This design was run with modified .lib files in place of the original ASAP7 PDK's. Gate delays, capacitances and power were changed (see the excerpt below), so these are not the results of the original ASAP7. The PDK's .lef, .gds and wire RC files are unchanged.

==> config.mk <==
export PLATFORM = asap7
export DESIGN_NAME = tpu_ctrl
export DESIGN_NICKNAME = d
export VERILOG_FILES = /design/src/rtl/tpu_ctrl.sv
export SDC_FILE = /design/constraint.sdc
export NUM_CORES = 1
export LEC_CHECK = 0
export BC_NLDM_LIB_FILES = /design/modified/asap7sc7p5t_AO_RVT_FF_nldm_211120.lib /design/modified/asap7sc7p5t_INVBUF_RVT_FF_nldm_220122.lib /design/modified/asap7sc7p5t_OA_RVT_FF_nldm_211120.lib /design/modified/asap7sc7p5t_SIMPLE_RVT_FF_nldm_211120.lib /design/modified/asap7sc7p5t_SEQ_RVT_FF_nldm_220123.lib
export BUFFER_PORTS_ARGS = -buffer_cell BUFx2_ASAP7_75t_R
export CORE_MARGIN = 1.5
export CORE_UTILIZATION = 45
export CORNER = BC
export CTS_CLUSTER_DIAMETER = 50
export DETAILED_ROUTE_END_ITERATION = 10
export PLACE_DENSITY = 0.7
export SYNTH_ARGS = -nofsm -noshare
export SYNTH_HDL_FRONTEND = slang
export SYNTH_SLANG_ARGS = --single-unit
==> constraint.sdc <==
# times in ps, capacitances in fF
create_clock -name clk -period 185 [get_ports clk]
set_clock_uncertainty 15 [all_clocks]
set_input_delay 37 -clock clk [delete_from_list [all_inputs] [get_ports clk]]
set_output_delay 37 -clock clk [all_outputs]
set_load 10 [all_outputs]
==> src/rtl/tpu_ctrl.sv <==
`default_nettype none
// ============================================================================
// Module  : tpu_ctrl
// Brief   : Host bus decoder and matmul sequencer for the TPU datapath.
// Revision: 1.0 - initial release
// ============================================================================
module tpu_ctrl #(
    parameter int BITS_AB = 8,
    parameter int BITS_C  = 16,
    parameter int DIM     = 8,
    parameter int ADDRW   = 16,
    parameter int DATAW   = 64
) (
    input  logic                     clk,
    input  logic                     rst_n,
    input  logic                     r_w,
    input  logic [ADDRW-1:0]         addr,
    input  logic [DATAW-1:0]         dataIn,
    output logic                     mema_en,
    output logic                     mema_wren,
    output logic [$clog2(DIM)-1:0]   mema_row,
    output logic                     memb_en,
    output logic                     sa_en,
    output logic                     sa_wren,
    output logic [$clog2(DIM)-1:0]   sa_crow,
    output logic [DATAW-1:0]         c_lo,
    output logic [1:0]               rd_sel,
    output logic                     busy,
    output logic                     done
);

    localparam int LG = $clog2(DIM);
    localparam int CW = $clog2(3*DIM-2);
    localparam logic [CW-1:0] c_last = CW'(3*DIM-3);
    localparam logic [7:0] c_reg_a   = 8'h01;
    localparam logic [7:0] c_reg_b   = 8'h02;
    localparam logic [7:0] c_reg_c   = 8'h03;
    localparam logic [7:0] c_reg_ctl = 8'h04;

    typedef enum logic [0:0] {S_IDLE = 1'b0, S_RUN = 1'b1} state_t;

    state_t          r_state;
    logic [CW-1:0]   r_cnt;
    logic            r_lo_valid;

    logic [7:0]      w_region;
    logic            w_is_a, w_is_b, w_is_c, w_is_ctl, w_start, w_half;
    logic [LG-1:0]   w_arow, w_crow;

    assign w_region = addr[15:8];
    assign w_is_a   = (w_region == c_reg_a);
    assign w_is_b   = (w_region == c_reg_b);
    assign w_is_c   = (w_region == c_reg_c);
    assign w_is_ctl = (w_region == c_reg_ctl);
    assign w_start  = w_is_ctl & r_w & dataIn[0];
    assign w_half   = addr[3];
    assign w_arow   = addr[3 +: LG];
    assign w_crow   = addr[4 +: LG];

    // Keeps geometry parameters and untouched address bits referenced.
    logic w_unused;
    assign w_unused = (^addr) ^ (DIM*BITS_C == 2*DATAW) ^ (DIM*BITS_AB == DATAW);

    always_ff @(posedge clk or negedge rst_n) begin
        if (!rst_n) begin
            r_state    <= S_IDLE;
            r_cnt      <= '0;
            r_lo_valid <= 1'b0;
            mema_en    <= 1'b0;
            mema_wren  <= 1'b0;
            mema_row   <= '0;
            memb_en    <= 1'b0;
            sa_en      <= 1'b0;
            sa_wren    <= 1'b0;
            sa_crow    <= '0;
            c_lo       <= '0;
            rd_sel     <= 2'd0;
            busy       <= 1'b0;
            done       <= 1'b0;
        end else begin
            mema_wren <= 1'b0;
            sa_wren   <= 1'b0;
            done      <= 1'b0;
            case (r_state)
                S_IDLE: begin
                    mema_en <= 1'b0;
                    memb_en <= 1'b0;
                    sa_en   <= 1'b0;
                    busy    <= 1'b0;
                    if (r_w) begin
                        if (w_is_a) begin
                            mema_wren <= 1'b1;
                            mema_row  <= w_arow;
                        end
                        if (w_is_b)
                            memb_en <= 1'b1;
                        // A C row is assembled from two beats; high half without low is dropped.
                        if (w_is_c) begin
                            if (!w_half) begin
                                c_lo       <= dataIn;
                                r_lo_valid <= 1'b1;
                            end else if (r_lo_valid) begin
                                sa_wren    <= 1'b1;
                                sa_crow    <= w_crow;
                                r_lo_valid <= 1'b0;
                            end
                        end
                        if (w_start) begin
                            r_state <= S_RUN;
                            r_cnt   <= '0;
                            busy    <= 1'b1;
                            mema_en <= 1'b1;
                            memb_en <= 1'b1;
                            sa_en   <= 1'b1;
                        end
                    end
                end
                S_RUN: begin
                    if (r_cnt == c_last) begin
                        r_state <= S_IDLE;
                        busy    <= 1'b0;
                        mema_en <= 1'b0;
                        memb_en <= 1'b0;
                        sa_en   <= 1'b0;
                        done    <= 1'b1;
                    end else begin
                        r_cnt <= r_cnt + CW'(1);
                    end
                end
                default: r_state <= S_IDLE;
            endcase
            // Reads decode in both states so status stays observable mid-run.
            if (!r_w) begin
                if (w_is_c) begin
                    sa_crow <= w_crow;
                    rd_sel  <= w_half ? 2'd2 : 2'd1;
                end else if (w_is_ctl) begin
                    rd_sel <= 2'd0;
                end
            end
        end
    end

endmodule
`default_nettype wire
==> asap7_excerpts/config.mk <==
# Excerpt of asap7/config.mk
# A value set with ?= is a default, which the design's own settings replace.
export DONT_USE_CELLS          = *x1p*_ASAP7* *xp*_ASAP7*
export DONT_USE_CELLS          += SDF* ICG*
export IO_PLACER_H             ?= M4
export IO_PLACER_V             ?= M5
export PLACE_DENSITY ?= 0.60
export MIN_ROUTING_LAYER       ?= M2
export MIN_CLK_ROUTING_LAYER   ?= M4
export MAX_ROUTING_LAYER       ?= M7
==> asap7_excerpts/tech.lef <==
# Excerpt of asap7/lef/asap7_tech_1x_201209.lef
LAYER M2
  TYPE ROUTING ;
  DIRECTION HORIZONTAL ;
  WIDTH 0.018 ;
  PITCH 0.045 0.036 ;
END M2
LAYER M3
  TYPE ROUTING ;
  DIRECTION VERTICAL ;
  PITCH 0.036 ;
  WIDTH 0.018 ;
END M3
LAYER M4
  TYPE ROUTING ;
  DIRECTION HORIZONTAL ;
  PITCH 0.048 ;
  WIDTH 0.024 ;
END M4
LAYER M5
  TYPE ROUTING ;
  DIRECTION VERTICAL ;
  PITCH 0.048 ;
  WIDTH 0.024 ;
END M5
LAYER M6
  TYPE ROUTING ;
  DIRECTION HORIZONTAL ;
  PITCH 0.064 ;
  WIDTH 0.032 ;
END M6
LAYER M7
  TYPE ROUTING ;
  DIRECTION VERTICAL ;
  PITCH 0.064 ;
  WIDTH 0.032 ;
  TYPE ROUTING ;
  DIRECTION VERTICAL ;
END M7
# Excerpt of asap7/lef/asap7sc7p5t_28_R_1x_220121a.lef
SITE asap7sc7p5t
  CLASS CORE ;
  SIZE 0.054 BY 0.270 ;
END asap7sc7p5t
==> asap7_excerpts/setRC.tcl <==
# Excerpt of asap7/setRC.tcl
# Resistance in kohm and capacitance in fF, per um of wire. Final timing uses extracted values instead.
set_layer_rc -layer M2 -resistance 4.62311E-02 -capacitance 1.84542E-01
set_layer_rc -layer M3 -resistance 3.63251E-02 -capacitance 1.53955E-01
set_layer_rc -layer M4 -resistance 2.03083E-02 -capacitance 1.89434E-01
set_layer_rc -layer M5 -resistance 1.93005E-02 -capacitance 1.71593E-01
set_layer_rc -layer M6 -resistance 1.18619E-02 -capacitance 1.76146E-01
set_layer_rc -layer M7 -resistance 1.25311E-02 -capacitance 1.47030E-01
set_wire_rc -signal -resistance 3.23151E-02 -capacitance 1.73323E-01
set_wire_rc -clock -resistance 5.13971E-02 -capacitance 1.44549E-01
==> asap7_excerpts/modified/cells.lib <==
/* modified .lib: these are not the original PDK's values */
/* An excerpt, not the whole library; the values are the modified ones that the flow read. It holds,
   for a selection of cell families, the type with the most total area after synthesis of run 1.
   Some cells of the worst setup path after synthesis of run 1 are included. Delay tables are given
   for some arcs of that path, cut to the rows and columns near its slews and loads. Of an arc's
   conditions, only those that set its delay on the path are kept. Further tables are examples, with
   their first few index points only. All files have the units and conditions of the first.
   Everything else is left out. */
/* /design/modified/asap7sc7p5t_AO_RVT_FF_nldm_211120.lib (modified) */
library (asap7sc7p5t_AO_RVT_FF_nldm_211120) {
  delay_model : table_lookup;
  capacitive_load_unit (1,ff);
  leakage_power_unit : "1pW";
  time_unit : "1ps";
  voltage_unit : "1V";
  input_threshold_pct_fall : 50;
  input_threshold_pct_rise : 50;
  nom_voltage : 0.77;
  output_threshold_pct_fall : 50;
  output_threshold_pct_rise : 50;
  slew_lower_threshold_pct_fall : 10;
  slew_lower_threshold_pct_rise : 10;
  slew_upper_threshold_pct_fall : 90;
  slew_upper_threshold_pct_rise : 90;
  lu_table_template (delay_template_7x7_x1) {
    variable_1 : input_net_transition;
    variable_2 : total_output_net_capacitance;
  }
  cell (AO21x1_ASAP7_75t_R) {
    area : 0.08748;
    leakage_power () {
      value : 156.649;
    }
    pin (Y) {
      direction : output;
      function : "(A1 * A2) + (B)";
      max_capacitance : 46.08;
      timing () {
        related_pin : "A1";
        timing_sense : positive_unate;
        timing_type : combinational;
        cell_rise (delay_template_7x7_x1) {
          index_1 ("5, 10");
          index_2 ("0.72, 1.44, 2.88");
          values ( \
            "10.2136, 12.0977, 15.4726", \
            "10.9408, 12.8281, 16.1984" \
          );
        }
      }
    }
    pin (A1) {
      direction : input;
      capacitance : 0.595208;
      rise_capacitance : 0.595208;
      fall_capacitance : 0.587133;
    }
    pin (A2) {
      direction : input;
      capacitance : 0.608806;
      rise_capacitance : 0.608806;
      fall_capacitance : 0.608641;
    }
    pin (B) {
      direction : input;
      capacitance : 0.609084;
      rise_capacitance : 0.601745;
      fall_capacitance : 0.609084;
    }
  }
}
/* /design/modified/asap7sc7p5t_INVBUF_RVT_FF_nldm_220122.lib (modified) */
library (asap7sc7p5t_INVBUF_RVT_FF_nldm_211120) {
  lu_table_template (delay_template_7x7_x1) {
    variable_1 : input_net_transition;
    variable_2 : total_output_net_capacitance;
  }
  cell (BUFx12f_ASAP7_75t_R) {
    area : 0.26244;
    leakage_power () {
      value : 840.195;
    }
    pin (Y) {
      direction : output;
      function : "A";
      max_capacitance : 368.64;
    }
    pin (A) {
      direction : input;
      capacitance : 2.10742;
      rise_capacitance : 2.10742;
      fall_capacitance : 2.1035;
    }
  }
  cell (BUFx6f_ASAP7_75t_R) {
    area : 0.1458;
    pin (Y) {
      direction : output;
      function : "A";
      max_capacitance : 184.32;
      timing () {
        related_pin : "A";
        timing_sense : positive_unate;
        timing_type : combinational;
        cell_fall (delay_template_7x7_x1) {
          index_1 ("5, 10");
          index_2 ("2.88, 5.76");
          values ( \
            "11.6621, 13.293", \
            "13.3651, 14.9841" \
          );
        }
      }
    }
    pin (A) {
      direction : input;
      capacitance : 1.07986;
      rise_capacitance : 1.07986;
      fall_capacitance : 1.07699;
    }
  }
  cell (INVx1_ASAP7_75t_R) {
    area : 0.04374;
    leakage_power () {
      value : 44.358;
    }
    pin (Y) {
      direction : output;
      function : "!A";
      max_capacitance : 46.08;
      timing () {
        related_pin : "A";
        timing_sense : negative_unate;
        timing_type : combinational;
        cell_rise (delay_template_7x7_x1) {
          index_1 ("5, 10");
          index_2 ("0.72, 1.44");
          values ( \
            "4.42733, 6.11076", \
            "5.68724, 7.54427" \
          );
        }
      }
    }
    pin (A) {
      direction : input;
      capacitance : 0.64953;
      rise_capacitance : 0.649494;
      fall_capacitance : 0.64953;
    }
  }
}
/* /design/modified/asap7sc7p5t_OA_RVT_FF_nldm_211120.lib (modified) */
library (asap7sc7p5t_OA_RVT_FF_nldm_211120) {
  lu_table_template (delay_template_7x7_x1) {
    variable_1 : input_net_transition;
    variable_2 : total_output_net_capacitance;
  }
  power_lut_template (power_template_7x7_x1) {
    variable_1 : input_transition_time;
    variable_2 : total_output_net_capacitance;
  }
  cell (OA21x2_ASAP7_75t_R) {
    area : 0.10206;
    leakage_power () {
      value : 265.2;
    }
    pin (Y) {
      direction : output;
      function : "(A1 * B) + (A2 * B)";
      max_capacitance : 92.16;
      timing () {
        related_pin : "B";
        timing_sense : positive_unate;
        timing_type : combinational;
        when : "(A1 * !A2)";
        cell_rise (delay_template_7x7_x1) {
          index_1 ("5, 10");
          index_2 ("1.44, 2.88");
          values ( \
            "10.3812, 12.0138", \
            "10.9688, 12.6003" \
          );
        }
      }
      internal_power () {
        related_pin : "B";
        when : "(!A1 * A2)";
        rise_power (power_template_7x7_x1) {
          index_1 ("5, 10, 20");
          index_2 ("1.44, 2.88, 5.76");
          values ( \
            "0.274164, 0.286852, 0.30099", \
            "0.266714, 0.27856, 0.29345", \
            "0.260709, 0.269185, 0.274407" \
          );
        }
      }
    }
    pin (A1) {
      direction : input;
      capacitance : 0.500869;
      rise_capacitance : 0.494197;
      fall_capacitance : 0.500869;
    }
    pin (A2) {
      direction : input;
      capacitance : 0.525277;
      rise_capacitance : 0.525277;
      fall_capacitance : 0.525221;
    }
    pin (B) {
      direction : input;
      capacitance : 0.51542;
      rise_capacitance : 0.51542;
      fall_capacitance : 0.509694;
    }
  }
}
/* /design/modified/asap7sc7p5t_SIMPLE_RVT_FF_nldm_211120.lib (modified) */
library (asap7sc7p5t_SIMPLE_RVT_FF_nldm_250407) {
  lu_table_template (delay_template_7x7) {
    variable_1 : input_net_transition;
    variable_2 : total_output_net_capacitance;
  }
  power_lut_template (power_template_7x7) {
    variable_1 : input_transition_time;
    variable_2 : total_output_net_capacitance;
  }
  cell (AND2x2_ASAP7_75t_R) {
    area : 0.08748;
    cell_leakage_power : 127.945;
    leakage_power () {
      value : 127.945;
    }
    pin (Y) {
      direction : output;
      function : "(A * B)";
      max_capacitance : 92.16;
      timing () {
        related_pin : "A";
        timing_sense : positive_unate;
        timing_type : combinational;
        cell_rise (delay_template_7x7) {
          index_1 ("5, 10, 20");
          index_2 ("1.44, 2.88, 5.76");
          values ( \
            "11.4346, 13.3926, 16.7701", \
            "12.1979, 14.154, 17.527", \
            "13.56, 15.5264, 18.9095" \
          );
        }
      }
    }
    pin (A) {
      direction : input;
      capacitance : 0.588148;
      rise_capacitance : 0.588148;
      fall_capacitance : 0.576405;
    }
    pin (B) {
      direction : input;
      capacitance : 0.600091;
      rise_capacitance : 0.599185;
      fall_capacitance : 0.600091;
    }
  }
  cell (NAND2x1_ASAP7_75t_R) {
    area : 0.08748;
    cell_leakage_power : 121.948;
    leakage_power () {
      value : 121.948;
    }
    pin (Y) {
      direction : output;
      function : "(!A) + (!B)";
      max_capacitance : 46.08;
      timing () {
        related_pin : "B";
        timing_sense : negative_unate;
        timing_type : combinational;
        cell_rise (delay_template_7x7) {
          index_1 ("5, 10, 20");
          index_2 ("0.72, 1.44");
          values ( \
            "3.36399, 4.48853", \
            "4.21409, 5.35485", \
            "5.42495, 6.9336" \
          );
        }
      }
      internal_power () {
        related_pin : "B";
        rise_power (power_template_7x7) {
          index_1 ("5, 10");
          index_2 ("0.72, 1.44");
          values ( \
            "0.31079, 0.339794", \
            "0.283459, 0.308623" \
          );
        }
      }
    }
    pin (A) {
      direction : input;
      capacitance : 1.21925;
      rise_capacitance : 1.21925;
      fall_capacitance : 1.1812;
    }
    pin (B) {
      direction : input;
      capacitance : 1.22102;
      rise_capacitance : 1.2192;
      fall_capacitance : 1.22102;
    }
  }
  cell (NOR2x1_ASAP7_75t_R) {
    area : 0.08748;
    cell_leakage_power : 75.2316;
    leakage_power () {
      value : 75.2316;
    }
    pin (Y) {
      direction : output;
      function : "(!A * !B)";
      max_capacitance : 46.08;
      timing () {
        related_pin : "A";
        timing_sense : negative_unate;
        timing_type : combinational;
        cell_rise (delay_template_7x7) {
          index_1 ("5, 10");
          index_2 ("0.72, 1.44");
          values ( \
            "4.1873, 5.35312", \
            "4.93943, 6.14246" \
          );
        }
      }
    }
    pin (A) {
      direction : input;
      capacitance : 0.969602;
      rise_capacitance : 0.936948;
      fall_capacitance : 0.969602;
    }
    pin (B) {
      direction : input;
      capacitance : 0.982729;
      rise_capacitance : 0.982729;
      fall_capacitance : 0.980985;
    }
  }
  cell (OR3x1_ASAP7_75t_R) {
    area : 0.08748;
    cell_leakage_power : 155.806;
    leakage_power () {
      value : 155.806;
    }
    pin (Y) {
      direction : output;
      function : "(A) + (B) + (C)";
      max_capacitance : 46.08;
    }
    pin (A) {
      direction : input;
      capacitance : 0.764823;
      rise_capacitance : 0.764823;
      fall_capacitance : 0.763386;
    }
    pin (B) {
      direction : input;
      capacitance : 0.717429;
      rise_capacitance : 0.703708;
      fall_capacitance : 0.717429;
    }
    pin (C) {
      direction : input;
      capacitance : 0.756134;
      rise_capacitance : 0.740801;
      fall_capacitance : 0.756134;
    }
  }
  cell (OR5x1_ASAP7_75t_R) {
    area : 0.11664;
    pin (Y) {
      direction : output;
      function : "(A) + (B) + (C) + (D) + (E)";
      max_capacitance : 46.08;
      timing () {
        related_pin : "E";
        timing_sense : positive_unate;
        timing_type : combinational;
        cell_fall (delay_template_7x7) {
          index_1 ("5, 10, 20, 40");
          index_2 ("0.72, 1.44, 2.88, 5.76");
          values ( \
            "19.2201, 21.1569, 24.2994, 29.4849", \
            "19.7298, 21.6618, 24.8109, 29.9925", \
            "20.617, 22.5505, 25.6952, 30.8691", \
            "22.0674, 24.0099, 27.1579, 32.351" \
          );
        }
      }
    }
    pin (A) {
      direction : input;
      capacitance : 0.663788;
      rise_capacitance : 0.663788;
      fall_capacitance : 0.66156;
    }
    pin (B) {
      direction : input;
      capacitance : 0.611299;
      rise_capacitance : 0.597968;
      fall_capacitance : 0.611299;
    }
    pin (C) {
      direction : input;
      capacitance : 0.608955;
      rise_capacitance : 0.594977;
      fall_capacitance : 0.608955;
    }
    pin (D) {
      direction : input;
      capacitance : 0.60943;
      rise_capacitance : 0.594366;
      fall_capacitance : 0.60943;
    }
    pin (E) {
      direction : input;
      capacitance : 0.657129;
      rise_capacitance : 0.641106;
      fall_capacitance : 0.657129;
    }
  }
  cell (TIEHIx1_ASAP7_75t_R) {
    area : 0.04374;
    cell_leakage_power : 1.08106;
    leakage_power () {
      value : 1.08106;
    }
    pin (H) {
      direction : output;
      function : "1";
    }
  }
}
/* /design/modified/asap7sc7p5t_SEQ_RVT_FF_nldm_220123.lib (modified) */
library (asap7sc7p5t_SEQ_RVT_FF_nldm_220123) {
  lu_table_template (delay_template_7x7) {
    variable_1 : input_net_transition;
    variable_2 : total_output_net_capacitance;
  }
  power_lut_template (passive_power_template_7x1) {
    variable_1 : input_transition_time;
  }
  cell (DFFASRHQNx1_ASAP7_75t_R) {
    area : 0.37908;
    leakage_power () {
      value : 272.66;
    }
    pin (QN) {
      direction : output;
      function : "IQN";
      max_capacitance : 46.08;
      timing () {
        related_pin : "CLK";
        timing_sense : non_unate;
        timing_type : rising_edge;
        cell_rise (delay_template_7x7) {
          index_1 ("5, 10, 20");
          index_2 ("0.72, 1.44");
          values ( \
            "22.1663, 24.2855", \
            "23.0754, 25.2006", \
            "24.7001, 26.8255" \
          );
        }
      }
    }
    pin (CLK) {
      direction : input;
      capacitance : 0.422648;
      rise_capacitance : 0.422648;
      fall_capacitance : 0.422485;
      internal_power () {
        when : "(!D * !RESETN * !SETN * !QN)";
        rise_power (passive_power_template_7x1) {
          index_1 ("5, 10, 20");
          values ( \
            "0.51513, 0.507676, 0.500457" \
          );
        }
      }
    }
    pin (D) {
      direction : input;
      capacitance : 0.52368;
      rise_capacitance : 0.52368;
      fall_capacitance : 0.521229;
    }
    pin (RESETN) {
      direction : input;
      capacitance : 0.674444;
      rise_capacitance : 0.674444;
      fall_capacitance : 0.672255;
    }
    pin (SETN) {
      direction : input;
      capacitance : 0.978146;
      rise_capacitance : 0.976172;
      fall_capacitance : 0.978146;
    }
    ff (IQN,IQNN) {
      clear : "!SETN";
      clocked_on : "CLK";
      next_state : "!D";
      preset : "!RESETN";
    }
  }
}
# results with the modified .lib
Yosys cells after proc, flatten, opt, wreduce, memory -nomap -nowiden
Index checks and enable logic that the tools add are counted.
Cells by class
  equal/unequal tests: 9
  reduce and logical (&&, ||, !) cells: 6
  bitwise logic cells: 5
  mux-type cells: 35
  $add $sub $neg: 1
Operators with widths (count)
  3-bit two-way mux: 7
  1-bit two-way mux: 18
  8-bit by 2-bit equality test with 1-bit output (second input constant): 2
  5-bit two-way mux: 3
  5-bit one-hot mux with 2 select lines: 1
  3-bit AND reduction: 3
  8-bit by 1-bit equality test with 1-bit output (second input constant): 1
  8-bit by 3-bit equality test with 1-bit output (second input constant): 1
  2-bit two-way mux: 3
  2-bit inequality test (second input constant): 3
  1-bit one-hot mux with 2 select lines: 3
  5-bit by 1-bit adder with 5-bit output (second input constant): 1
  5-bit equality test (second input constant): 1
  4-bit AND reduction: 1
  1-bit NOT: 3
  1-bit AND: 2
  2-bit by 1-bit inequality test with 1-bit output (second input constant): 1
  2-bit AND reduction: 1
  2-bit nonzero test: 1
Word-level totals
  output and inout port bits: 79
  flip-flop bits (word level): 84
  input bits: 83
  word-level logic and storage cells: 68

Longest topological paths before layout
Gate-level depths: netlist of run 1.
  depth after elaboration: 7
  gate-level depth with buffers: 8
  depth with buffers taken out: 4

Least setup slack after synthesis of run 1
Ideal clock, no wire load.
  path kind: in2reg
  start: input addr[11]
  end: register c_lo[0]
  data arrival time: 141.1 ps
  cell stages on the path: 7
  data required time: 161.3 ps
  slack: 20.3 ps
  path buffers: 3
  library setup time: 8.7 ps
  cells stage by stage: OR5x1 > OR5x1 > BUFx6f > BUFx12f > BUFx12f > NAND2x1 > OA21x2
On the way
  word-level cells in the longest chain between the ends: 2
Ends and longest elaborated chain
  from (decl): line 17  | input logic [ADDRW-1:0] addr,
  8-bit by 2-bit equality test with 1-bit output: line 53  | assign w_is_c = (w_region == c_reg_c);
  4-bit AND reduction (no line)
  to (signal assigned): line 100  | c_lo <= dataIn;
  to (decl): line 26  | output logic [DATAW-1:0] c_lo,
Every way passes these cells.
A chain may end at the register's enable or synchronous reset.

Final worst setup path of run 1
  start: register busy
  end: output busy
RTL lines
  from (decl): line 28  | output logic busy,
  from (signal assigned): line 78  | busy <= 1'b0;
  from (signal assigned): line 89  | busy <= 1'b0;
  from (signal assigned): line 111  | busy <= 1'b1;
No word-level cell between the ends.

The excerpt's cells in the synthesized netlist of run 1
Instances and area
  DFFASRHQNx1: count 84, area 31.843 sq um
  OA21x2: count 67, area 6.838 sq um
  NAND2x1: count 70, area 6.124 sq um
  INVx1: count 87, area 3.805 sq um
  BUFx12f: count 7, area 1.837 sq um
  OR3x1: count 11, area 0.962 sq um
  OR5x1: count 5, area 0.583 sq um
  NOR2x1: count 5, area 0.437 sq um
  AO21x1: count 4, area 0.350 sq um
  AND2x2: count 3, area 0.262 sq um
  BUFx6f: count 1, area 0.146 sq um
  TIEHIx1: count 1, area 0.044 sq um
  types not in the excerpt (12): count 39, area 3.995 sq um
  total: count 384, area 57.226 sq um

Worst setup path after synthesis of run 1, arc by arc
Ideal clock, no wire load.
Launch
  path kind: in2reg
  arrival at the input port: 37.0 ps
Arcs
  OR5x1: arc E -> Y, edge in and out fall -> fall, slew at the input 0.0 ps, fanout 5, output load 3.74 fF, cell delay 25.3 ps, output arrival 62.3 ps
  OR5x1: arc E -> Y, edge in and out fall -> fall, slew at the input 16.3 ps, fanout 1, output load 1.08 fF, cell delay 21.2 ps, output arrival 83.6 ps
  BUFx6f: arc A -> Y, edge in and out fall -> fall, slew at the input 8.1 ps, fanout 3, output load 4.77 fF, cell delay 13.8 ps, output arrival 97.4 ps
  BUFx12f: arc A -> Y, edge in and out fall -> fall, slew at the input 7.5 ps, fanout 10, output load 11.78 fF, cell delay 14.9 ps, output arrival 112.2 ps
  BUFx12f: arc A -> Y, edge in and out fall -> fall, slew at the input 9.5 ps, fanout 10, output load 12.21 fF, cell delay 15.6 ps, output arrival 127.8 ps
  NAND2x1: arc B -> Y, edge in and out fall -> rise, slew at the input 9.7 ps, fanout 1, output load 0.52 fF, cell delay 3.8 ps, output arrival 131.7 ps
  OA21x2: arc B -> Y, edge in and out rise -> rise, slew at the input 5.3 ps, fanout 1, output load 0.52 fF, cell delay 9.4 ps, output arrival 141.1 ps
At the end point
  data arrival time: 141.1 ps
  data required time: 161.3 ps
  slack: 20.3 ps

# results with the modified .lib
==> impl_metrics.py, run 1 <==
metrics = {
    "clock_network": {
        "cts.path.max_buffers": 2,
        "clk_root_buffer_cell": "BUFx4_ASAP7_75t_R",
        "tritoncts": "built",
        "cts_resized": 0,
        "tritoncts.num_buffers": 9,
        "cts.htree.levels": 3,
        "latest_clock_arrival_within_the_worst_skew_pair_ps": 45,
        "number_of_sinks_driven_by_the_clock_tree": 84,
        "cts_clock_pin_slew_for_the_worst_setup_and_hold_paths_ps": 17,
    },
    "synthesis": {
        "synth_seq_area_share_pct": 55.6,
        "synth_flop_cell": "DFFASRHQNx1_ASAP7_75t_R",
        "synth_async_sr_flop_share_pct": 100,
        "share_of_the_synthesized_netlist_area_taken_by_xor_and_xnor_gates_pct": 0,
        "share_of_the_synthesized_area_in_compound_gates_ao_oa_aoi_oai_pct": 15.2,
        "synth_top_cells_by_count": "87 x INVx1_ASAP7_75t_R, 84 x DFFASRHQNx1_ASAP7_75t_R, 70 x NAND2x1_ASAP7_75t_R, 67 x OA21x2_ASAP7_75t_R, 11 x OR3x1_ASAP7_75t_R",
        "largest_area_contributor_in_the_synthesized_netlist": "DFFASRHQNx1_ASAP7_75t_R",
        "syn_inst": 384,
        "yosys-top-cells-area": "DFFASRHQNx1_ASAP7_75t_R 56%, OA21x2_ASAP7_75t_R 12%, NAND2x1_ASAP7_75t_R 11%",
        "main_combinational_cell_family_by_area_after_synthesis": "simple AND/OR/NAND/NOR gates",
        "yosys_warnings": 1,
        "synth_top_area_share_pct": 55.6,
        "syn_area_um2": 57.2,
        "post_synth_num_cell_types": 24,
        "ys_ff_latch": 84,
        "synthMostInstantiatedCell": "INVx1_ASAP7_75t_R",
        "synth_adder_area_share_pct": 0,
        "post_synth_and_or_nand_nor_area_fraction_pct": 16.6,
        "synth.avg_cell_area_um2": 0.149,
    },
    "critical_path": {
        "critical_path.max_fanout": 3,
        "critical_path.n_buffers_inverters": 2,
        "worstSetupPathType": "reg2out",
        "rrSetupSlack_ps": 44,
        "critPathRequiredTime_ps": 133,
        "slowest_stage": "DFFASRHQNx1_ASAP7_75t_R",
        "rr_startpoint": "r_state",
        "critPathMaxStageDelay_ps": 28,
        "worstRegToRegCells": 5,
        "crit_path_from": "busy",
        "cp.arrival_ps": 109,
        "timing.critical_path.from_type": "register",
        "timing.critical_path.max_delay_family": "buffers and inverters",
        "crit-reg2reg-capture": "c_lo[31]",
        "critical_path.cell_chain": "INVx1 > BUFx2",
        "timing.critical_path.to_type": "output pin",
    },
    "die": {
        "die-area_um2": 204,
        "fp.dieH_um": 14.3,
        "die_w_um": 14.3,
        "placementRows": 41,
        "boundaryPins": 162,
        "start_util_pct": 46.0,
        "core_area_um2": 124,
    },
    "drt": {
        "finalWirelength_mm": 1.43,
        "route.detailed.wl_per_inst_um": 1.69,
        "drc": 0,
        "m2Wirelength_um": 500,
        "drt-vias-per-instance": 5.65,
        "drtAntennaViolNets": 0,
        "dr_total_vias": 4766,
        "detailroute.wirelength.m4_um": 158,
        "drt_first_iter_violations": 66,
        "drt_first_pass_iters": 4,
        "wl_m3_um": 688,
    },
    "hold_path": {
        "min-delay-path-class": "in2reg",
        "min_delay_worst_endpoint": "c_lo[34]",
        "worstHoldPathCells": 3,
        "holdCritStartpoint": "dataIn[34]",
    },
    "power": {
        "combinationalPowerShare_pct": 14.9,
        "power.net_switching_uw": 336,
        "ir_worst_vdd_uv": 11200,
        "share_seq_of_total_power_pct": 58.8,
        "power_per_cell_area_nw_per_um2": 18100,
        "power.internal_uw": 1190,
        "power.share.clock_pct": 26.3,
        "p_leak_uw": 0.0886,
        "netSwitchingFraction_pct": 22.0,
    },
    "sta": {
        "max_freq_ghz": 6.20,
        "setup-violations-final": 0,
        "worst-slew-pin-transition_ps": 42.9,
        "final_min_period_over_clock_period_pct": 87.2,
        "finalMaxSlewViolations": 0,
        "rsz0062_at_grt": "no",
        "timing.final.crit_period_ps": 161,
        "hold_viol": 0,
        "max-slew-margin-rel_pct": 86.6,
        "final_critical_path_setup_slack_ps": 23.7,
        "timing.setup.tns_ps": 0,
        "hold_ws_ps": 2.04,
    },
    "global_route": {
        "grt_util_all_layers_pct": 8.12,
        "grt_pass1_vias": 4458,
        "maximum_number_of_pins_on_one_net_before_global_route_repair": 31,
        "grt_overflow_total": 0,
        "grt_first_pass_wirelength_mm": 2.19,
    },
    "cells_and_area": {
        "finalNetCount": 840,
        "postLayoutCoreUtil_pct": 67.9,
        "area_growth_pct": 47.6,
        "finish.instance_area_um2": 84.4,
        "drive_gt1_share_pct": 51.8,
        "antenna_cells": 0,
    },
    "flow_run": {
        "cap_viol_max_count": 0,
    },
    "status": {
        "outcome": "finished clean",
    },
    "placed_design": {
        "gp_routability_congestion": 0.536,
        "placed_area_um2": 72.9,
        "port-buffer-count": 157,
        "post-place-ws_ps": 10.5,
        "place_hpwl_um": 988,
    },
}
[layout make-up]
type,instances,area (um2)
Clock buffer,13,1.62
Clock inverter,3,0.204
Fill cell,636,39.9
Inverter,87,3.81
Multi-Input combinational cell,187,18.2
Sequential cell,84,31.8
Tap cell,82,2.39
Tie cell,84,3.67
Timing Repair Buffer,304,22.7
[state kept, by name, summed over array words and instances, names as in the netlist]
| register | flops |
|---|---|
| done | 1 |
| busy | 1 |
| sa_crow | 3 |
| r_lo_valid | 1 |
| rd_sel | 2 |
| sa_wren | 1 |
| c_lo | 64 |
| r_state | 1 |
| mema_row | 3 |
| r_cnt | 5 |
| mema_wren | 1 |
| memb_en | 1 |
[power groups by stage]
stage / clock network [uW] / logic, uW / registers [uW]
CTS: 408 / 212 / 898
global placement: 0 / 169 / 922
floorplan: 0 / 104 / 921
detailed placement: 0 / 170 / 923
global route: 429 / 238 / 897
finish: 402 / 227 / 898
[metrics by stage]
stage          power [uW]  cells
4_1_cts              1520    811
3_3_place_gp         1090    694
5_1_grt              1560    844
2_1_floorplan        1030    467
3_5_place_dp         1090    694
6_report             1530    844
[worst max path at each step]
stage,to,cells after the start
after floorplan,c_lo[0],7
after global placement,c_lo[34],6
after detailed placement,c_lo[31],6
after CTS,busy,2
after global routing,busy,2
final,busy,2
[layout by cell type, fill, tap and decap left out, types with 3 or more instances in the layout]
cell,netlist,final
BUFx4_ASAP7_75t_R,0,9
TIEHIx1_ASAP7_75t_R,1,84
AO21x1_ASAP7_75t_R,4,4
DFFASRHQNx1_ASAP7_75t_R,84,84
OAI21x1_ASAP7_75t_R,5,5
NOR2x1_ASAP7_75t_R,5,5
NAND2x1_ASAP7_75t_R,70,70
OR4x1_ASAP7_75t_R,5,5
INVx1_ASAP7_75t_R,87,87
OR3x1_ASAP7_75t_R,11,11
OR5x1_ASAP7_75t_R,5,4
BUFx6f_ASAP7_75t_R,1,6
BUFx2_ASAP7_75t_R,9,293
OA21x2_ASAP7_75t_R,67,67
AND2x2_ASAP7_75t_R,3,3
BUFx3_ASAP7_75t_R,8,7
[cell families (layout without fill, tap and decap cells)]
| group | Yosys count | in the layout |
|---|---|---|
| buffers and inverters | 112 | 407 |
| AND/OR/NAND/NOR | 105 | 105 |
| AO/OA/AOI/OAI | 82 | 82 |
| flip-flops | 84 | 84 |
| other | 1 | 84 |
[tightest hold or removal path: stages]
cell                delay (ps)
BUFx2_ASAP7_75t_R           11
BUFx2_ASAP7_75t_R           12
OA21x2_ASAP7_75t_R          10
[layer usage]
layer	part of all wire (%)	vias up	global-route usage, %
M7	0	-	0
M6	0	0	0
M5	5.5	0	3.48
M4	11	83	3.23
M3	48	318	16.0
M2	35	2530	17.3
M1	-	1835	-
[what timing repair did]
action | CTS | global route
setup buffers | 0 | 0
hold buffers | 101 | 33
hold endpoints to repair | 81 | 33
No activity file was read; power rests on OpenSTA's default activity.
==> run 2: changes to the inputs <==
--- a/config.mk
+++ b/config.mk
@@ -7,12 +7,13 @@
 export LEC_CHECK = 0
 export BC_NLDM_LIB_FILES = /design/modified/asap7sc7p5t_AO_RVT_FF_nldm_211120.lib /design/modified/asap7sc7p5t_INVBUF_RVT_FF_nldm_220122.lib /design/modified/asap7sc7p5t_OA_RVT_FF_nldm_211120.lib /design/modified/asap7sc7p5t_SIMPLE_RVT_FF_nldm_211120.lib /design/modified/asap7sc7p5t_SEQ_RVT_FF_nldm_220123.lib
 export BUFFER_PORTS_ARGS = -buffer_cell BUFx2_ASAP7_75t_R
+export CAP_MARGIN = 20
 export CORE_MARGIN = 1.5
-export CORE_UTILIZATION = 45
+export CORE_UTILIZATION = 40
 export CORNER = BC
 export CTS_CLUSTER_DIAMETER = 50
 export DETAILED_ROUTE_END_ITERATION = 10
-export PLACE_DENSITY = 0.7
+export PLACE_DENSITY = 0.63
 export SYNTH_ARGS = -nofsm -noshare
 export SYNTH_HDL_FRONTEND = slang
 export SYNTH_SLANG_ARGS = --single-unit
# results with the modified .lib
==> run 2 against run 1 <==
Net effect: power is 4.8% lower; critical path depth stayed put; sequential cell count unchanged; wire length is 3.6% lower; non-clock buffer count up 2; critical path type unchanged; largest cell class unchanged.
==> impl_metrics.py, run 2 (synthesized netlist as in run 1, its figures left out) <==
metrics = {
    "cells_and_area": {
        "finalNetCount": 842,
        "antenna_cells": 0,
        "number_of_flip_flops_in_the_largest_register": 64,
        "drive_gt1_share_pct": 51.8,
        "layout.cells.most_common": "BUFx2_ASAP7_75t_R",
        "reg.largest.list": "c_lo (64), r_cnt (5)",
        "most-common-layout-cells": "294 x BUFx2_ASAP7_75t_R, 87 x INVx1_ASAP7_75t_R, 84 x DFFASRHQNx1_ASAP7_75t_R, 84 x TIEHIx1_ASAP7_75t_R, 70 x NAND2x1_ASAP7_75t_R",
        "largest_register": "c_lo",
        "area_growth_pct": 47.2,
        "fill_cells": 762,
    },
    "sta": {
        "timing.final.crit_period_ps": 161,
        "max_freq_ghz": 6.21,
        "setup-violations-final": 0,
        "timing.setup.tns_ps": 0,
        "max-slew-margin-rel_pct": 77.5,
        "worst-slew-pin-transition_ps": 72.1,
        "hold_viol": 0,
        "rsz0062_at_grt": "no",
        "finalMaxSlewViolations": 0,
        "final_min_period_over_clock_period_pct": 87.0,
    },
    "power": {
        "finalPower_uw": 1450,
        "ir_worst_vdd_uv": 7280,
        "p_leak_uw": 0.0879,
        "power_per_cell_area_nw_per_um2": 17300,
    },
    "clock_network": {
        "cts.htree.levels": 3,
        "cts.path.max_buffers": 2,
        "cts_clock_pin_slew_for_the_worst_setup_and_hold_paths_ps": 16,
        "cts_resized": 0,
        "number_of_sinks_driven_by_the_clock_tree": 84,
        "latest_clock_arrival_within_the_worst_skew_pair_ps": 45,
        "tritoncts.num_buffers": 9,
        "tritoncts": "built",
        "clk_root_buffer_cell": "BUFx4_ASAP7_75t_R",
    },
    "drt": {
        "route.detailed.wl_per_inst_um": 1.62,
        "detailroute.wirelength.m4_um": 147,
        "dr_total_vias": 4693,
        "drt_first_pass_iters": 3,
        "drt_first_iter_violations": 98,
        "m2Wirelength_um": 509,
        "drt-vias-per-instance": 5.53,
        "drtAntennaViolNets": 0,
        "wl_m3_um": 636,
        "drc": 0,
        "highest-signal-layer": "M5",
        "finalWirelength_mm": 1.38,
    },
    "placed_design": {
        "place_hpwl_um": 994,
        "port-buffer-count": 157,
        "gp_routability_congestion": 0.553,
    },
    "die": {
        "die-area_um2": 224,
        "core_area_um2": 139,
        "fp.dieH_um": 15.0,
        "die_w_um": 15.0,
        "start_util_pct": 41.3,
        "placementRows": 43,
        "boundaryPins": 162,
    },
    "hold_path": {
        "min-delay-path-class": "in2reg",
    },
    "global_route": {
        "grt_pass1_vias": 4499,
        "grt_overflow_total": 0,
        "grt_first_pass_wirelength_mm": 2.20,
        "maximum_number_of_pins_on_one_net_before_global_route_repair": 32,
        "grt_util_all_layers_pct": 7.47,
    },
    "flow_run": {
        "cap_viol_max_count": 0,
    },
    "critical_path": {
        "cp.arrival_ps": 109,
        "rrSetupSlack_ps": 42,
        "critPathMaxStageDelay_ps": 28,
        "critPathRequiredTime_ps": 133,
        "slowest_stage": "DFFASRHQNx1_ASAP7_75t_R",
        "worstSetupPathType": "reg2out",
        "critical_path.max_fanout": 3,
        "timing.critical_path.to_type": "output pin",
        "critical_path.cell_chain": "INVx1 > BUFx2",
        "timing.critical_path.from_type": "register",
    },
    "status": {
        "outcome": "finished clean",
    },
}
[run 2: cell count changes in the layout (fill, tap and decap cells not counted), sizes merged]
| cell | before | now |
|---|---|---|
| BUF | 317 | 318 |
| INV | 90 | 89 |
[run 2: per-stage QoR]
stage | cell area, um2 | hold WS, ps | setup WS, ps | utilization, % | std cells
global placement | 73.0 | 6.93 | 7.77 | 52.7 | 698
detailed placement | 73.0 | 7.20 | 6.96 | 52.7 | 698
global route | 84.2 | 0.0318 | 19.0 | 60.8 | 848
floorplan | 60.9 | 6.05 | 20.3 | - | 467
finish | 84.2 | 2.60 | 24.0 | 60.8 | 848
CTS | 83.1 | 0.00416 | 21.6 | 60.0 | 833
[run 2: area by class of cell]
| type | count | area, um2 | share of cell area (%) |
|---|---|---|---|
| well taps | 86 | 2.51 | 2.98 |
| clock inverters | 2 | 0.131 | 0.156 |
| inverters | 87 | 3.81 | 4.52 |
| repair buffers | 306 | 22.8 | 27.1 |
| flip-flops and latches | 84 | 31.8 | 37.8 |
| tie cells | 84 | 3.67 | 4.36 |
| clock buffers | 12 | 1.22 | 1.45 |
| multi-input cells | 187 | 18.2 | 21.6 |
[run 2: final timing paths]
check,start,end,cells past startpoint
min,addr[9],mema_wren,3
max,busy,sa_en,2
min in group asynchronous,rst_n,c_lo[27],2
min reg2reg,busy,busy,1
max in group asynchronous,rst_n,c_lo[41],3
max reg2reg,r_state,c_lo[35],5
[run 2: critical path, delay by kind of cell, from the launching register on]
family	cells	cell delay (ps)
buffers and inverters	2	35
flip-flops	1	28
[run 2: where the power goes]
group / internal (uW) / switching, uW / total, uW
sequential: 888 / 10.9 / 899
clock: 136 / 192 / 329
combinational: 108 / 119 / 227
[run 2: routing by layer]
layer	track usage [%]	vias up
M1	-	1837
M4	3.10	86
M2	16.2	2470
M6	0	0
M5	3.44	0
M3	14.1	300
M7	0	-
[run 2: what timing repair did]
item | CTS | global route
hold buffers | 121 | 15
setup buffers | 0 | 0
endpoints found under the hold margin | 91 | 15
==> run 3: changes to the inputs <==
--- a/config.mk
+++ b/config.mk
@@ -14,6 +14,7 @@
 export CTS_CLUSTER_DIAMETER = 50
 export DETAILED_ROUTE_END_ITERATION = 10
 export PLACE_DENSITY = 0.63
+export RECOVER_POWER = 50
 export SYNTH_ARGS = -nofsm -noshare
 export SYNTH_HDL_FRONTEND = slang
 export SYNTH_SLANG_ARGS = --single-unit
# results with the modified .lib
==> run 3 against run 2 <==
Net effect: clock-buffer cell count unchanged; die area unchanged; non-clock buffer count unchanged; design area down 0.55%; final cell count unchanged; worst setup slack worse by 0.11 ps.
==> impl_metrics.py, run 3 (synthesized netlist as in run 1, its figures left out) <==
metrics = {
    "cells_and_area": {
        "fill_cells": 772,
        "area_growth_pct": 46.4,
        "antenna_cells": 0,
        "number_of_flip_flops_in_the_largest_register": 64,
        "reg.largest.list": "c_lo (64), r_cnt (5)",
        "finalNetCount": 842,
        "drive_gt1_share_pct": 51.7,
        "postLayoutCoreUtil_pct": 60.5,
        "finish.instance_area_um2": 83.8,
        "most-common-layout-cells": "305 x BUFx2_ASAP7_75t_R, 87 x INVx1_ASAP7_75t_R, 84 x DFFASRHQNx1_ASAP7_75t_R, 84 x TIEHIx1_ASAP7_75t_R, 70 x NAND2x1_ASAP7_75t_R",
        "layout.cells.most_common": "BUFx2_ASAP7_75t_R",
        "largest_register": "c_lo",
    },
    "critical_path": {
        "timing.critical_path.from_type": "register",
        "critPathRequiredTime_ps": 133,
        "timing.critical_path.to_type": "output pin",
        "worstSetupPathType": "reg2out",
        "cp.arrival_ps": 109,
        "critical_path.max_fanout": 3,
    },
    "drt": {
        "route.detailed.wl_per_inst_um": 1.62,
        "drt-vias-per-instance": 5.51,
        "drt_first_iter_violations": 88,
        "finalWirelength_mm": 1.37,
        "drtAntennaViolNets": 0,
        "drc": 0,
        "dr_total_vias": 4676,
        "drt_first_pass_iters": 3,
    },
    "status": {
        "outcome": "finished clean",
    },
    "clock_network": {
        "number_of_sinks_driven_by_the_clock_tree": 84,
        "cts.htree.levels": 3,
        "latest_clock_arrival_within_the_worst_skew_pair_ps": 45,
        "cts.path.max_buffers": 2,
        "tritoncts": "built",
        "tritoncts.num_buffers": 9,
        "clk_root_buffer_cell": "BUFx4_ASAP7_75t_R",
        "cts_post_setup_buffers_inserted": 0,
        "cts_clock_pin_slew_for_the_worst_setup_and_hold_paths_ps": 16,
    },
    "power": {
        "combinationalPowerShare_pct": 15.5,
        "power.share.clock_pct": 22.7,
        "finalPower_uw": 1450,
        "power.net_switching_uw": 323,
        "power_per_cell_area_nw_per_um2": 17400,
        "netSwitchingFraction_pct": 22.2,
        "power.internal_uw": 1130,
        "p_leak_uw": 0.0861,
        "share_seq_of_total_power_pct": 61.9,
        "ir_worst_vdd_uv": 7290,
    },
    "global_route": {
        "maximum_number_of_pins_on_one_net_before_global_route_repair": 32,
        "grt_overflow_total": 0,
        "routing_usage_on_m3_pct": 14.1,
        "grt_busiest_layer": "M2",
        "grt_first_pass_wirelength_mm": 2.20,
        "grt_pass1_vias": 4499,
        "groute.layer.m2.usage_pct": 16.2,
        "grtUsagem4_pct": 3.10,
        "grt_util_all_layers_pct": 7.47,
    },
    "sta": {
        "rsz0062_at_grt": "no",
        "worst-slew-pin-transition_ps": 81.7,
        "max_freq_ghz": 6.21,
        "timing.setup.tns_ps": 0,
        "final_min_period_over_clock_period_pct": 87.1,
        "finalMaxSlewViolations": 0,
        "hold_viol": 0,
        "max-slew-margin-rel_pct": 74.5,
        "setup-violations-final": 0,
        "timing.final.crit_period_ps": 161,
        "final_critical_path_setup_slack_ps": 23.9,
    },
    "placed_design": {
        "placed_area_um2": 73.0,
        "place_hpwl_um": 994,
        "gp_routability_congestion": 0.553,
        "port-buffer-count": 157,
        "post-place-ws_ps": 6.96,
    },
    "flow_run": {
        "cap_viol_max_count": 0,
    },
    "die": {
        "start_util_pct": 41.3,
        "core_area_um2": 139,
        "boundaryPins": 162,
        "fp.dieH_um": 15.0,
        "die-area_um2": 224,
        "die_w_um": 15.0,
        "placementRows": 43,
    },
    "hold_path": {
        "min-delay-path-class": "in2async",
    },
}
[run 3: changes by cell type in the layout (fill, tap and decap cells not counted)]
| cell | previous run | this run |
|---|---|---|
| BUFx6f_ASAP7_75t_R | 6 | 1 |
| OR5x2_ASAP7_75t_R | 1 | 0 |
| BUFx3_ASAP7_75t_R | 7 | 1 |
| BUFx2_ASAP7_75t_R | 294 | 305 |
| OR5x1_ASAP7_75t_R | 4 | 5 |
[run 3: routing by layer]
layer	share of wire, %	wire, um
M2	37	507
M3	46	638
M4	11	146
M5	6.0	82
M6	0	0
M7	0	0
[run 3: path summary, 6_finish.rpt]
kind / startpoint / to / slack (ps) / cells past startpoint
min reg2reg: busy / busy / 8 / 1
min: rst_n / c_lo[27] / 2 / 2
max reg2reg: r_state / c_lo[12] / 26 / 5
max: busy / sa_en / 24 / 2
min in group clk: dataIn[0] / c_lo[0] / 3 / 3
max in group asynchronous: rst_n / c_lo[41] / 86 / 3
[run 3: per-stage QoR]
step	hold slack, ps	std cells
finish	2.09	848
global route	0.0318	848
CTS	0.00416	833
detailed placement	7.20	698
global placement	6.93	698
floorplan	6.05	467
[run 3: layout make-up]
| cell class | instances | area (um2) | share of cell area, % |
|---|---|---|---|
| Multi-Input combinational cell | 187 | 18.2 | 21.7 |
| Tie cell | 84 | 3.67 | 4.39 |
| Tap cell | 86 | 2.51 | 2.99 |
| Timing Repair Buffer | 306 | 22.4 | 26.7 |
| Sequential cell | 84 | 31.8 | 38.0 |
| Clock inverter | 2 | 0.131 | 0.157 |
| Clock buffer | 12 | 1.22 | 1.46 |
| Inverter | 87 | 3.81 | 4.54 |
[run 3: what timing repair did]
action / in CTS / in global routing
hold buffers: 121 / 15
endpoints found under the setup margin: 0 / 0
gates resized for setup: 0 / 0
hold endpoints to repair: 91 / 15
[run 3: power by group through the flow]
| stage | combinational (uW) | clock, uW | sequential, uW |
|---|---|---|---|
| finish | 225 | 329 | 899 |
| global route | 236 | 357 | 899 |
| detailed placement | 171 | 0 | 923 |
| CTS | 221 | 340 | 899 |
| floorplan | 104 | 0 | 921 |
| global placement | 170 | 0 | 922 |
[run 3: critical path: stages, from the launching register on]
cell and delay [ps]:
DFFASRHQNx1_ASAP7_75t_R 28, INVx1_ASAP7_75t_R 9, BUFx2_ASAP7_75t_R 26
